File: src/rtl/sram_port_ctrl.sv
// ---------------------------------------------------------------------------
// sram_port_ctrl
//   Burst controller for a 256x32 single-port SRAM macro (NCE/NWRT/RA/CA/DIN/DO).
//   Burst commands, a write-beat stream and a read-beat stream are turned
//   into SRAM cycles. The two-edge read latency of the macro is absorbed by a
//   small read FIFO. A read is issued only when the FIFO is sure to have room
//   for its data when that data comes back.
//
//   Optional feature macro: SRAM_CTRL_STAT_EN adds stat_wr_cnt / stat_rd_cnt.
//
// Ports
//   CLK, RST           clock (posedge) and synchronous active-high reset
//   cmd_*              burst command: wr selects direction, addr = start word,
//                      len = beats minus one
//   wr_valid/ready/data  write beat stream into the controller
//   rd_valid/ready/data  read beat stream out of the controller (FIFO head)
//   busy               FSM not idle, or read data still buffered
//   dbg_state          current FSM state (IDLE=0, WRITE=1, READ=2, DRAIN=3)
//   NCE, NWRT, RA, CA, DIN   registered SRAM controls, address and write data
//   DO                 SRAM read data, valid one cycle after the SRAM samples
//   stat_wr_cnt/rd_cnt (SRAM_CTRL_STAT_EN only) SRAM writes issued / read
//                      beats delivered, both wrap at 16 bits
//
// Handshakes (cmd, wr, rd): a transfer happens on a rising CLK edge where
// valid and ready are both 1. The sender holds its payload stable while
// valid is 1 and ready is 0. Neither side makes valid depend on ready.
// ---------------------------------------------------------------------------
module sram_port_ctrl #(
    parameter int DW  = 32,
    parameter int AW  = 8,
    parameter int RAW = 6,
    parameter int CAW = 2,
    parameter int RDQ = 4
) (
    input  logic           CLK,
    input  logic           RST,
    input  logic           cmd_valid,
    output logic           cmd_ready,
    input  logic           cmd_wr,
    input  logic [AW-1:0]  cmd_addr,
    input  logic [AW-1:0]  cmd_len,
    input  logic           wr_valid,
    output logic           wr_ready,
    input  logic [DW-1:0]  wr_data,
    output logic           rd_valid,
    input  logic           rd_ready,
    output logic [DW-1:0]  rd_data,
    output logic           busy,
    output logic [1:0]     dbg_state,
    output logic           NCE,
    output logic           NWRT,
    output logic [RAW-1:0] RA,
    output logic [CAW-1:0] CA,
    output logic [DW-1:0]  DIN,
    input  logic [DW-1:0]  DO
`ifdef SRAM_CTRL_STAT_EN
    ,
    output logic [15:0]    stat_wr_cnt,
    output logic [15:0]    stat_rd_cnt
`endif
);

    localparam int QAW = $clog2(RDQ);

    typedef enum logic [1:0] {
        S_IDLE  = 2'd0,
        S_WRITE = 2'd1,
        S_READ  = 2'd2,
        S_DRAIN = 2'd3
    } state_t;

    state_t          state;
    state_t          state_nx;
    logic [AW-1:0]   addr;
    logic [AW-1:0]   rem;

    // Read pipeline: rd_p0 = read driven onto the SRAM pins this cycle,
    // rd_p1 = DO carries that read's data and is pushed at the next edge.
    logic            rd_p0;
    logic            rd_p1;

    logic [DW-1:0]   fifo_mem [RDQ];
    logic [QAW-1:0]  wptr;
    logic [QAW-1:0]  rptr;
    logic [QAW:0]    occ;

    logic            cmd_fire;
    logic            wr_fire;
    logic            rd_fire;
    logic            rd_issue;
    logic            credit_ok;
    logic [QAW+1:0]  credit_used;

    // Every read in flight already owns a FIFO slot, so the capture of DO
    // can never find the FIFO full.
    assign credit_used = {1'b0, occ}
                       + {{(QAW+1){1'b0}}, rd_p0}
                       + {{(QAW+1){1'b0}}, rd_p1};
    assign credit_ok   = credit_used < (QAW+2)'(RDQ);

    assign cmd_fire  = cmd_valid && cmd_ready;
    assign wr_fire   = wr_valid && wr_ready;
    assign rd_valid  = (occ != '0);
    assign rd_data   = fifo_mem[rptr];
    assign rd_fire   = rd_valid && rd_ready;
    assign busy      = (state != S_IDLE) || (occ != '0);
    assign dbg_state = state;

    // FSM: state register
    always_ff @(posedge CLK) begin
        if (RST) begin
            state <= S_IDLE;
        end else begin
            state <= state_nx;
        end
    end

    // FSM: next state
    always_comb begin
        state_nx = state;
        case (state)
            S_IDLE:  if (cmd_fire) state_nx = cmd_wr ? S_WRITE : S_READ;
            S_WRITE: if (wr_fire && (rem == '0)) state_nx = S_IDLE;
            S_READ:  if (rd_issue && (rem == '0)) state_nx = S_DRAIN;
            S_DRAIN: if (!rd_p0 && !rd_p1) state_nx = S_IDLE;
            default: state_nx = S_IDLE;
        endcase
    end

    // FSM: outputs
    always_comb begin
        cmd_ready = 1'b0;
        wr_ready  = 1'b0;
        rd_issue  = 1'b0;
        if (!RST) begin
            case (state)
                S_IDLE:  cmd_ready = 1'b1;
                S_WRITE: wr_ready  = 1'b1;
                S_READ:  rd_issue  = credit_ok;
                default: ;
            endcase
        end
    end

    // SRAM pin registers, burst address/count, read pipeline and FIFO pointers
    always_ff @(posedge CLK) begin
        if (RST) begin
            NCE   <= 1'b1;
            NWRT  <= 1'b1;
            RA    <= '0;
            CA    <= '0;
            DIN   <= '0;
            addr  <= '0;
            rem   <= '0;
            rd_p0 <= 1'b0;
            rd_p1 <= 1'b0;
            wptr  <= '0;
            rptr  <= '0;
            occ   <= '0;
        end else begin
            NCE   <= 1'b1;
            NWRT  <= 1'b1;
            rd_p0 <= rd_issue;
            rd_p1 <= rd_p0;
            if (cmd_fire) begin
                addr <= cmd_addr;
                rem  <= cmd_len;
            end
            if (wr_fire) begin
                NCE      <= 1'b0;
                NWRT     <= 1'b0;
                {RA, CA} <= addr;
                DIN      <= wr_data;
                addr     <= addr + 1'b1;
                rem      <= rem - 1'b1;
            end
            if (rd_issue) begin
                NCE      <= 1'b0;
                {RA, CA} <= addr;
                addr     <= addr + 1'b1;
                rem      <= rem - 1'b1;
            end
            if (rd_p1) wptr <= wptr + 1'b1;
            if (rd_fire) rptr <= rptr + 1'b1;
            occ <= occ + {{QAW{1'b0}}, rd_p1} - {{QAW{1'b0}}, rd_fire};
        end
    end

    // FIFO storage needs no reset: the pointers define what is valid.
    always_ff @(posedge CLK) begin
        if (rd_p1) fifo_mem[wptr] <= DO;
    end

`ifdef SRAM_CTRL_STAT_EN
    always_ff @(posedge CLK) begin
        if (RST) begin
            stat_wr_cnt <= '0;
            stat_rd_cnt <= '0;
        end else begin
            if (wr_fire) stat_wr_cnt <= stat_wr_cnt + 1'b1;
            if (rd_fire) stat_rd_cnt <= stat_rd_cnt + 1'b1;
        end
    end
`endif

endmodule

File: config.mk
export PLATFORM = ihp-sg13g2
export DESIGN_NAME = sram_port_ctrl
export DESIGN_NICKNAME = d
export VERILOG_FILES = /design/src/rtl/sram_port_ctrl.sv
export SDC_FILE = /design/constraint.sdc
export NUM_CORES = 1
export LEC_CHECK = 0
export BUFFER_PORTS_ARGS = -buffer_cell sg13g2_buf_2
export CORE_MARGIN = 22
export CORE_UTILIZATION = 34
export DETAILED_ROUTE_END_ITERATION = 6
export GPL_ROUTABILITY_DRIVEN = 0
export MAX_ROUTING_LAYER = Metal4
export PLACE_DENSITY = 0.65
export SLEW_MARGIN = 20
export SYNTH_ARGS = -nofsm -noshare
export SYNTH_HDL_FRONTEND = slang
export SYNTH_SLANG_ARGS = --single-unit
export TNS_END_PERCENT = 50
File: constraint.sdc
create_clock -name CLK -period 1.07 [get_ports CLK]
set_input_delay 0.107 -clock CLK [delete_from_list [all_inputs] [get_ports CLK]]
set_output_delay 0.107 -clock CLK [all_outputs]
set_load 0.1 [all_outputs]
==> impl_results.md, run 1 <==
* Max-cap violations at 0
* XOR/XNOR Fraction of Synth Area at 0.00530
* RSZ-0062 raised after global routing: true
* Initial antenna violation count at 0
* Warnings, synthesis at 1
* Worst setup path class: reg -> out
* Nature of the critical path startpoint: flop
* Worst-path clk slew at 0.03 ns
* Register bit total from synthesis at 199
* CTS tree: done
* Share of layout cells above drive strength 1 at 0.261
* DIE AREA at 69600 µm²
* Pins over their fanout limit at 1
* # DRC at 0
* Synth cell types at 38
* Gate count of the mapped netlist at 700
* Cells after DPL at 1113
* Number of I/O pins at 166
* Final Setup Violations at 60
* Post-synthesis simple-gate area fraction at 0.0906
* Yosys top cell area share at 0.593
* Hold Fails Final Rpt at 0
* Syn_area_per_cell at 23.5 µm²
* Total Routing Usage GR at 0.0879
* Post-synthesis mux area share at 0.218
* Post-DR wirelength/cell at 26.1 µm
* Vias in the first global route at 7505
* Area taken by multi-input logic gates at 6170 µm²
* Dpl hpwl at 24000 µm
* Slew Viols, Final at 0
* Via density at 5.20
* Post-synthesis compound-gate area fraction at 0.0517
* Clk buf depth at 3
* Count of input and output buffers at 165
* Clock skew at 0.0192 ns
* Power Total at 23.9 mW
* Detail Route Antenna Nets at 0
* Hold WC Path Type: in -> reg
* Global-route wire length before repair at 51400 µm
* DR WL Metal4 at 391 µm
* Synth cell count leaders: dfrbpq_1, mux2_1, nand2_1, o21ai_1, mux4_1
* Clock share of power at 0.284
* Clock buffer count from CTS at 49
* Final Util at 0.526
* Number of clock sinks at 199
* Crit path capture type: primary output
* Top post-synthesis cells by area: dfrbpq_1, mux2_1, mux4_1, nand2_1, o21ai_1
* Period utilization at 1.21
* Pleak at 1640 nW
* Filler instances at 2456
* Die H at 264 µm
* Clock Latency Late Sink at 0.38 ns
* P per Cell Area at 960 nW/µm²
* Least-Margin Pin Slew at 0.232 ns
* Remaining Overflow, GRT at 0
* Fin cells at 1278
* Count leader, synth: dfrbpq_1
* Pre-antenna DRT Iters at 4
* Sequential area share after synthesis at 0.593
* FP Rows at 57
* Largest family of logic cells by synthesized area: multiplexers
* Min setup slack post-route at -0.222 ns
* Switching power at 5.52 mW
* Tapcell count at 0
* Min Tclk post-route at 1.29 ns
* Largest net degree at the start of global routing at 17
* Seq pwr share at 0.471
* Initial Util at 0.348
* Post-Syn Area at 16400 µm²
* Internal Pwr Total at 18.3 mW
* Area delta synth->final at 51.3%
* F_max at 0.774 GHz
* Wl on Metal2 at 17100 µm
* Required time worst endpoint at 0.96 ns
* Sw Ratio at 0.231
* DR WL Metal3 at 15900 µm
* Via count at 6644
* Status: complete, but fails checks
* Dominant cell type by area after synthesis: dfrbpq_1
* Die Span X at 264 µm
* Ant diodes at 0
* Layout net count at 1358
* Number of DRC markers in iteration 0 at 227
* CTS H-Tree Depth at 5
* Failing checks: max-fanout violations, negative setup slack
* Maximum fanout along the worst path at 8
* Synth Flop Type: dfrbpq_1
* Peak supply drop at 0.0128 V
* Arr. time, crit path at 1.18 ns
* CORE AREA at 47300 µm²
* Root Buffer: buf_8
* Combinational power share at 0.245
* Register area at 9760 µm²
* Max transition margin at 0.908
* Final wirelength at 33400 µm
[metal layers]
metal | GRT usage | vias up | part of all wire
Metal1 | - | 3622 | -
Metal2 | 0.146 | 2976 | 0.51
Metal3 | 0.110 | 46 | 0.48
Metal5 | - | - | 0
Metal4 | 0.00150 | 0 | 0.012
[power by group through the flow]
stage	clock network, mW	logic [mW]	registers [mW]
after global placement	0	5.53	11.3
final	6.77	5.85	11.2
after detailed placement	0	5.53	11.3
after CTS	6.92	5.79	11.2
after floorplan	0	2.84	11.5
after global routing	7.21	6.09	11.3
[through the flow]
| stage | setup slack [ns] | setup TNS [ns] | area, µm² | hold slack, ns |
|---|---|---|---|---|
| floorplan | -0.581 | -14.42 | 18200 | 0.200 |
| global placement | -0.00346 | -0.00423 | 21300 | 0.267 |
| detailed placement | -0.0281 | -0.305 | 21300 | 0.271 |
| CTS | -0.264 | -7.96 | 24400 | 0.00406 |
| global route | -0.273 | -10.61 | 24900 | 0.0757 |
| finish | -0.222 | -7.13 | 24900 | 0.0576 |
[critical path, stage by stage, from the launching register on]
cell and delay, ns:
dfrbpq_1 0.19, buf_8 0.11, buf_16 0.10, mux4_1 0.30, buf_16 0.12
[layout by cell type (no fill, tap or decap), drive strengths merged, types with 7 or more instances in the layout]
master and instances:
mux2 130, o21ai 50, nand3 9, inv 20, nand2b 7, a22oi 15
nand2 96, buf 344, dlygate4sd3 82, nor3 12, tiehi 199, mux4 32
dfrbpq 199, a21oi 19, nor2 26
[kinds of logic (layout without fill, tap and decap cells)]
family | after synthesis | after routing
flip-flops | 199 | 199
AND/OR/NAND/NOR | 178 | 178
multiplexers | 162 | 162
AO/OA/AOI/OAI | 88 | 88
buffers and inverters | 66 | 446
XOR/XNOR | 6 | 6
other | 1 | 199
[path summary, 6_finish.rpt]
path | cells past startpoint | from | to | slack [ns]
worst min register to register | 2 | DIN[31]$_SDFFE_PP0P_ | DIN[31]$_SDFFE_PP0P_ | 0.29
worst max register to register | 7 | dbg_state[0]$_SDFFE_PP0P_ | addr[5]$_SDFFE_PP0P_ | -0.07
worst max-delay path | 4 | flop | rd_data[14] | -0.22
worst min-delay path | 4 | rd_ready | flop | 0.06
[flip-flops by register name (all words and copies together), names as in the netlist, named ones only]
name / cells
rem: 8
dbg_state: 2
addr: 8
CA: 2
rd_p1: 1
RA: 6
fifo_mem: 128
rptr: 2
NWRT: 1
DIN: 32
NCE: 1
rd_p0: 1
wptr: 2
occ: 3
[cell type report]
class / count / share of cell area
clock buffers: 50 / 0.0608
clock inverters: 7 / 0.00153
inverters: 13 / 0.00372
multi-input cells: 434 / 0.248
flip-flops and latches: 199 / 0.392
tie cells: 199 / 0.0581
repair buffers: 376 / 0.235
[timing repair]
item / 4_1_cts / 5_1_grt
hold buffers: 82 / 0
endpoints found under the hold margin: 178 / 0
resized for setup: 32 / 40
endpoints found under the setup margin: 68 / 94
pin swaps: 3 / 18
setup buffers: 5 / 21
(Power assumes the default switching activity.)
==> inputs of run 2 (changes only) <==
PLACE_DENSITY = 0.63   (was 0.65)
clock period = 1.2 ns   (was 1.07 ns; I/O delays follow)
==> impl_results.md, run 2 (synthesized netlist as in run 1, its figures left out) <==
* Power Total at 21.1 mW (-12%)
* F_max at 0.773 GHz
* Clock Latency Late Sink at 0.37 ns (about the same)
* Root Buffer: buf_8
* Pre-antenna DRT Iters at 4 (unchanged)
* Worst-path clk slew at 0.03 ns (about the same)
* Min Tclk post-route at 1.29 ns
* P per Cell Area at 873 nW/µm² (-9.1%)
* Die H at 264 µm (unchanged)
* Hold Fails Final Rpt at 0 (unchanged)
* Least-Margin Pin Slew at 0.355 ns (+0.123 ns)
* Required time worst endpoint at 1.08 ns (+0.12 ns)
* Number of DRC markers in iteration 0 at 251 (+11%)
* CORE AREA at 47300 µm² (unchanged)
* Top layer in use: Metal4
* Biggest register: fifo_mem
* Via count at 6555 (-1.3%)
* Layout net count at 1324 (-2.5%)
* Final Util at 0.512 (-0.0141)
* Min setup slack post-route at -0.0945 ns (+0.127 ns)
* # DRC at 0 (unchanged)
* Peak supply drop at 0.00855 V (-33%)
* Max reg flops at 128 (unchanged)
* Post-DR wirelength/cell at 26.8 µm (+2.4%)
* TNS Setup at -2.47 ns (+4.66 ns)
* Total Routing Usage GR at 0.0888 (+0.000840)
* Failing checks: max-fanout violations, negative setup slack
* Global-route wire length before repair at 51500 µm (+0.24%)
* Hold Path Depth at 3 (-1)
* WHS at 0.0204 ns (-0.0373 ns)
* CTS H-Tree Depth at 5 (unchanged)
* Fin cells at 1243 (-2.7%)
* Remaining Overflow, GRT at 0 (unchanged)
* Biggest regs: fifo_mem (128), DIN (32)
* Final Setup Violations at 33 (-45%)
* Final wirelength at 33300 µm (-0.38%)
* Filler instances at 2478 (+0.90%)
* Worst setup path class: reg -> out
* Die Span X at 264 µm (unchanged)
* Max-cap violations at 0 (unchanged)
* Ant diodes at 0 (unchanged)
* Tapcell count at 0 (unchanged)
* Pleak at 1670 nW (+1.8%)
* Worst R2R Setup Slack at 0.01 ns (+0.08 ns)
* Share of layout cells above drive strength 1 at 0.233 (-0.0281)
* CTS tree: done
* Largest net degree at the start of global routing at 17 (unchanged)
* Nature of the critical path startpoint: flop
* Reg2reg path depth at 7 (unchanged)
* Dpl hpwl at 24200 µm (+1.0%)
* FP Rows at 57 (unchanged)
* Pins over their fanout limit at 1 (unchanged)
* Detail Route Antenna Nets at 0 (unchanged)
* Wl on Metal2 at 16600 µm (-2.8%)
* Initial Util at 0.348 (unchanged)
* Crit path capture type: primary output
* Slew Viols, Final at 0 (unchanged)
* Status: complete, but fails checks
* DR WL Metal4 at 328 µm (-16%)
* Period utilization at 1.08
* Clk buf depth at 3 (unchanged)
* Cells after DPL at 1095 (-1.6%)
* Clock buffer count from CTS at 49 (unchanged)
* Maximum fanout along the worst path at 4 (-4)
* Number of I/O pins at 166 (unchanged)
* Initial antenna violation count at 0 (unchanged)
* Arr. time, crit path at 1.17 ns (about the same)
* Area delta synth->final at 47.2%
* Via density at 5.27 (+1.4%)
* Commonest non-fill, non-tap cell in the layout: tiehi
* Number of clock sinks at 199 (unchanged)
* Count of input and output buffers at 165 (unchanged)
* RSZ-0062 raised after global routing: true
* Hold WC Path Type: in -> reg
* DR WL Metal3 at 16400 µm (+2.6%)
* DIE AREA at 69600 µm² (unchanged)
* Max transition margin at 0.858 (-0.0491)
* Clock skew at 0.00859 ns (-0.0106 ns)
* Commonest non-fill, non-tap cells in the layout: tiehi, dfrbpq_1, buf_2
* Vias in the first global route at 7425 (-1.1%)
[run 2: changes by cell type in the layout (fill, tap and decap cells not counted), sizes merged]
cell,previous run,this run
buf,344,309
[run 2: area by class of cell]
type                            instances  area, µm²  share of cell area
Sequential cell                       199       9760               0.403
Multi-Input combinational cell        434       6080               0.251
Timing Repair Buffer                  342       5270               0.218
Clock buffer                           49       1500              0.0622
Tie cell                              199       1440              0.0597
Inverter                               13       99.8             0.00412
Clock inverter                          7       38.1             0.00157
[run 2: what timing repair did]
action	4_1_cts	5_1_grt
setup buffers	9	3
pin swaps	1	5
hold buffers	82	0
gates resized for setup	20	18
hold endpoints to repair	178	0
setup endpoints to repair	35	69
[run 2: where the power goes]
group	total (mW)	internal, mW	switching (mW)
registers	10.0	9.78	0.241
clock network	6.01	3.98	2.03
logic	5.08	2.49	2.59
[run 2: routing by layer]
metal	GRT usage	up-vias
Metal1	-	3553
Metal2	0.146	2933
Metal5	-	-
Metal4	0.000501	0
Metal3	0.113	69
[run 2: metrics by stage]
step           worst slack, ns  instance area, µm²
5_1_grt                 -0.174               24200
4_1_cts                 -0.136               24000
3_3_place_gp            0.0669               20900
6_report               -0.0945               24200
2_1_floorplan           -0.451               18000
3_5_place_dp            0.0222               20900
[run 2: worst max-delay path, cell delays in order, from the launching register on]
cell	delay (ns)
dfrbpq_2	0.22
buf_16	0.10
buf_16	0.07
mux4_1	0.29
buf_16	0.12
[run 2: final timing paths]
kind / start / endpoint
max reg2reg: dbg_state[0]$_SDFFE_PP0P_ / RA[0]$_SDFFE_PP0P_
min: RST / dbg_state[1]$_SDFFE_PP0P_
max: flop / rd_data[31]
min reg2reg: DIN[0]$_SDFFE_PP0P_ / DIN[0]$_SDFFE_PP0P_
==> inputs of run 3 (changes only) <==
SETUP_SLACK_MARGIN = 0.3   (was default)
SKIP_CTS_REPAIR_TIMING = 1   (was default)
==> impl_results.md, run 3 (synthesized netlist as in run 1, its figures left out) <==
* Status: complete, but fails checks
* Failing checks: max-fanout violations, negative setup slack
* CTS tree: done
* Largest net degree at the start of global routing at 17 (unchanged)
* DR WL Metal3 at 15900 µm (-2.8%)
* Hold Path Origin: cmd_len[4]
* Area delta synth->final at 57.2%
* Number of clock sinks at 199 (unchanged)
* Area taken by multi-input logic gates at 6310 µm² (+3.7%)
* Pre-antenna DRT Iters at 4 (unchanged)
* Biggest regs: fifo_mem (128), DIN (32)
* Final wirelength at 34400 µm (+3.5%)
* P per Cell Area at 830 nW/µm² (-4.9%)
* Initial antenna violation count at 0 (unchanged)
* Hold WC Path Type: in -> reg
* Layout net count at 1339 (+1.1%)
* Slew Viols, Final at 0 (unchanged)
* Reg-to-Reg End: addr[3]$_SDFFE_PP0P_
* Pins over their fanout limit at 1 (unchanged)
* Nature of the critical path startpoint: flop
* GR Util Metal2 at 0.135 (-0.0108)
* Remaining Overflow, GRT at 0 (unchanged)
* CORE AREA at 47300 µm² (unchanged)
* Max-cap violations at 0 (unchanged)
* Crit path max-delay cell type: mux4_1
* Min setup slack post-route at -0.0964 ns (-0.00187 ns)
* DP Worst Slack at 0.0311 ns (+0.00894 ns)
* Peak supply drop at 0.0102 V (+20%)
* Metal4 usage at 0 (-0.000501)
* Tapcell count at 0 (unchanged)
* Count of input and output buffers at 165 (unchanged)
* Initial Util at 0.348 (unchanged)
* FP Rows at 57 (unchanged)
* Critical Path, Cell by Cell: buf_8, buf_16, mux4_1, buf_16
* Slowest stage delay, CP at 0.29 ns (about the same)
* DIE AREA at 69600 µm² (unchanged)
* Number of DRC markers in iteration 0 at 234 (-6.8%)
* WHS at 0.0217 ns (+0.00134 ns)
* Final Setup Violations at 34 (+3.0%)
* Clock buffer count from CTS at 49 (unchanged)
* Reg2reg path depth at 8 (+1)
* Dpl hpwl at 24000 µm (-0.71%)
* Most Crowded Layer GR: Metal2
* Period utilization at 1.08 (+0.00156)
* Worst R2R Setup Slack at -0.01 ns (-0.02 ns)
* # DRC at 0 (unchanged)
* Reg2reg start: dbg_state[0]$_SDFFE_PP0P_
* Worst-path clk slew at 0.03 ns (about the same)
* Critical path's most frequent cell: buf_16
* GR Util Metal3 at 0.107 (-0.00553)
* Die H at 264 µm (unchanged)
* Commonest non-fill, non-tap cells in the layout: tiehi, dfrbpq_1, mux2_1
* Clk buf depth at 3 (unchanged)
* Root Buffer: buf_8
* Share of layout cells above drive strength 1 at 0.297 (+0.0646)
* Vias in the first global route at 7004 (-5.7%)
* Min Tclk post-route at 1.30 ns (+0.00187 ns)
* Number of I/O pins at 166 (unchanged)
* Max transition margin at 0.900 (+0.0412)
* Worst Path Buf+Inv at 3 (unchanged)
* Via density at 5.33 (+1.1%)
* Clock skew at 0.00802 ns (-0.000564 ns)
* Filler instances at 2333 (-5.9%)
* Worst setup path class: reg -> out
* Biggest register: fifo_mem
* Wl on Metal2 at 18200 µm (+9.5%)
* Total Routing Usage GR at 0.0832 (-0.00559)
* Delay-heaviest family, CP: buffers and inverters
* F_max at 0.771 GHz (-0.14%)
* Hold Fails Final Rpt at 0 (unchanged)
* Register area at 9760 µm² (unchanged)
* Final Util at 0.547 (+0.0347)
* Maximum fanout along the worst path at 8 (+4)
* Die Span X at 264 µm (unchanged)
* DR WL Metal4 at 355 µm (+8.2%)
* Max reg flops at 128 (unchanged)
* Commonest non-fill, non-tap cell in the layout: tiehi
* Required time worst endpoint at 1.08 ns (about the same)
* Detail Route Antenna Nets at 0 (unchanged)
* Pleak at 1630 nW (-2.8%)
* Clock Latency Late Sink at 0.37 ns (about the same)
* Hold Path Depth at 4 (+1)
* Arr. time, crit path at 1.18 ns (about the same)
* CTS H-Tree Depth at 5 (unchanged)
* Crit path capture type: primary output
* Least-Margin Pin Slew at 0.252 ns (-0.103 ns)
* Via count at 6710 (+2.4%)
* Ant diodes at 0 (unchanged)
* RSZ-0062 raised after global routing: true
* Post-DR wirelength/cell at 27.4 µm (+2.1%)
* Worst Hold Endpoint: rem[4]$_SDFFE_PP0P_
* Global-route wire length before repair at 48100 µm (-6.6%)
==> run 3: layout make-up <==
type,instances,share of cell area
Sequential cell,199,0.378
Timing Repair Buffer,357,0.258
Multi-Input combinational cell,434,0.244
Clock buffer,50,0.0585
Tie cell,199,0.0559
Inverter,13,0.00407
Clock inverter,7,0.00147
==> run 3: worst min-delay path: stages <==
cell	delay (ns)
buf_2	0.06
nand2_1	0.05
o21ai_1	0.05
nand2b_1	0.07
==> run 3: layer usage <==
metal   share of wire  up-vias
Metal5              0        -
Metal4          0.010        0
Metal3           0.46       85
Metal2           0.53     3037
Metal1              -     3588
==> run 3: how the worst max path moves through the flow <==
stage / startpoint / to / depth (start not counted)
after floorplan: dbg_state[0]$_SDFFE_PP0P_ / addr[4]$_SDFFE_PP0P_ / 6
after global routing: flop / rd_data[8] / 4
final: flop / rd_data[28] / 4
after CTS: flop / rd_data[8] / 4
after global placement: rd_p1$_SDFF_PP0_ / fifo_mem[3][28]$_DFFE_PP_ / 4
after detailed placement: RST / DIN[16]$_SDFFE_PP0P_ / 8
==> run 3: metrics by stage <==
stage / setup TNS (ns) / cell area, µm² / power [mW] / instances
finish: -2.55 / 25800 / 21.4 / 1259
global route: -5.39 / 25800 / 22.1 / 1259
CTS: -5.57 / 22500 / 21.1 / 1149
detailed placement: 0 / 20900 / 15.0 / 1092
global placement: 0 / 20900 / 14.9 / 1092
floorplan: -7.18 / 18400 / 12.8 / 898
==> run 3: where the power goes <==
group | switching (mW) | total, mW | internal [mW]
Combinational | 2.64 | 5.33 | 2.69
Sequential | 0.249 | 10.0 | 9.78
Clock | 2.09 | 6.07 | 3.99
Total | 4.97 | 21.4 | 16.5
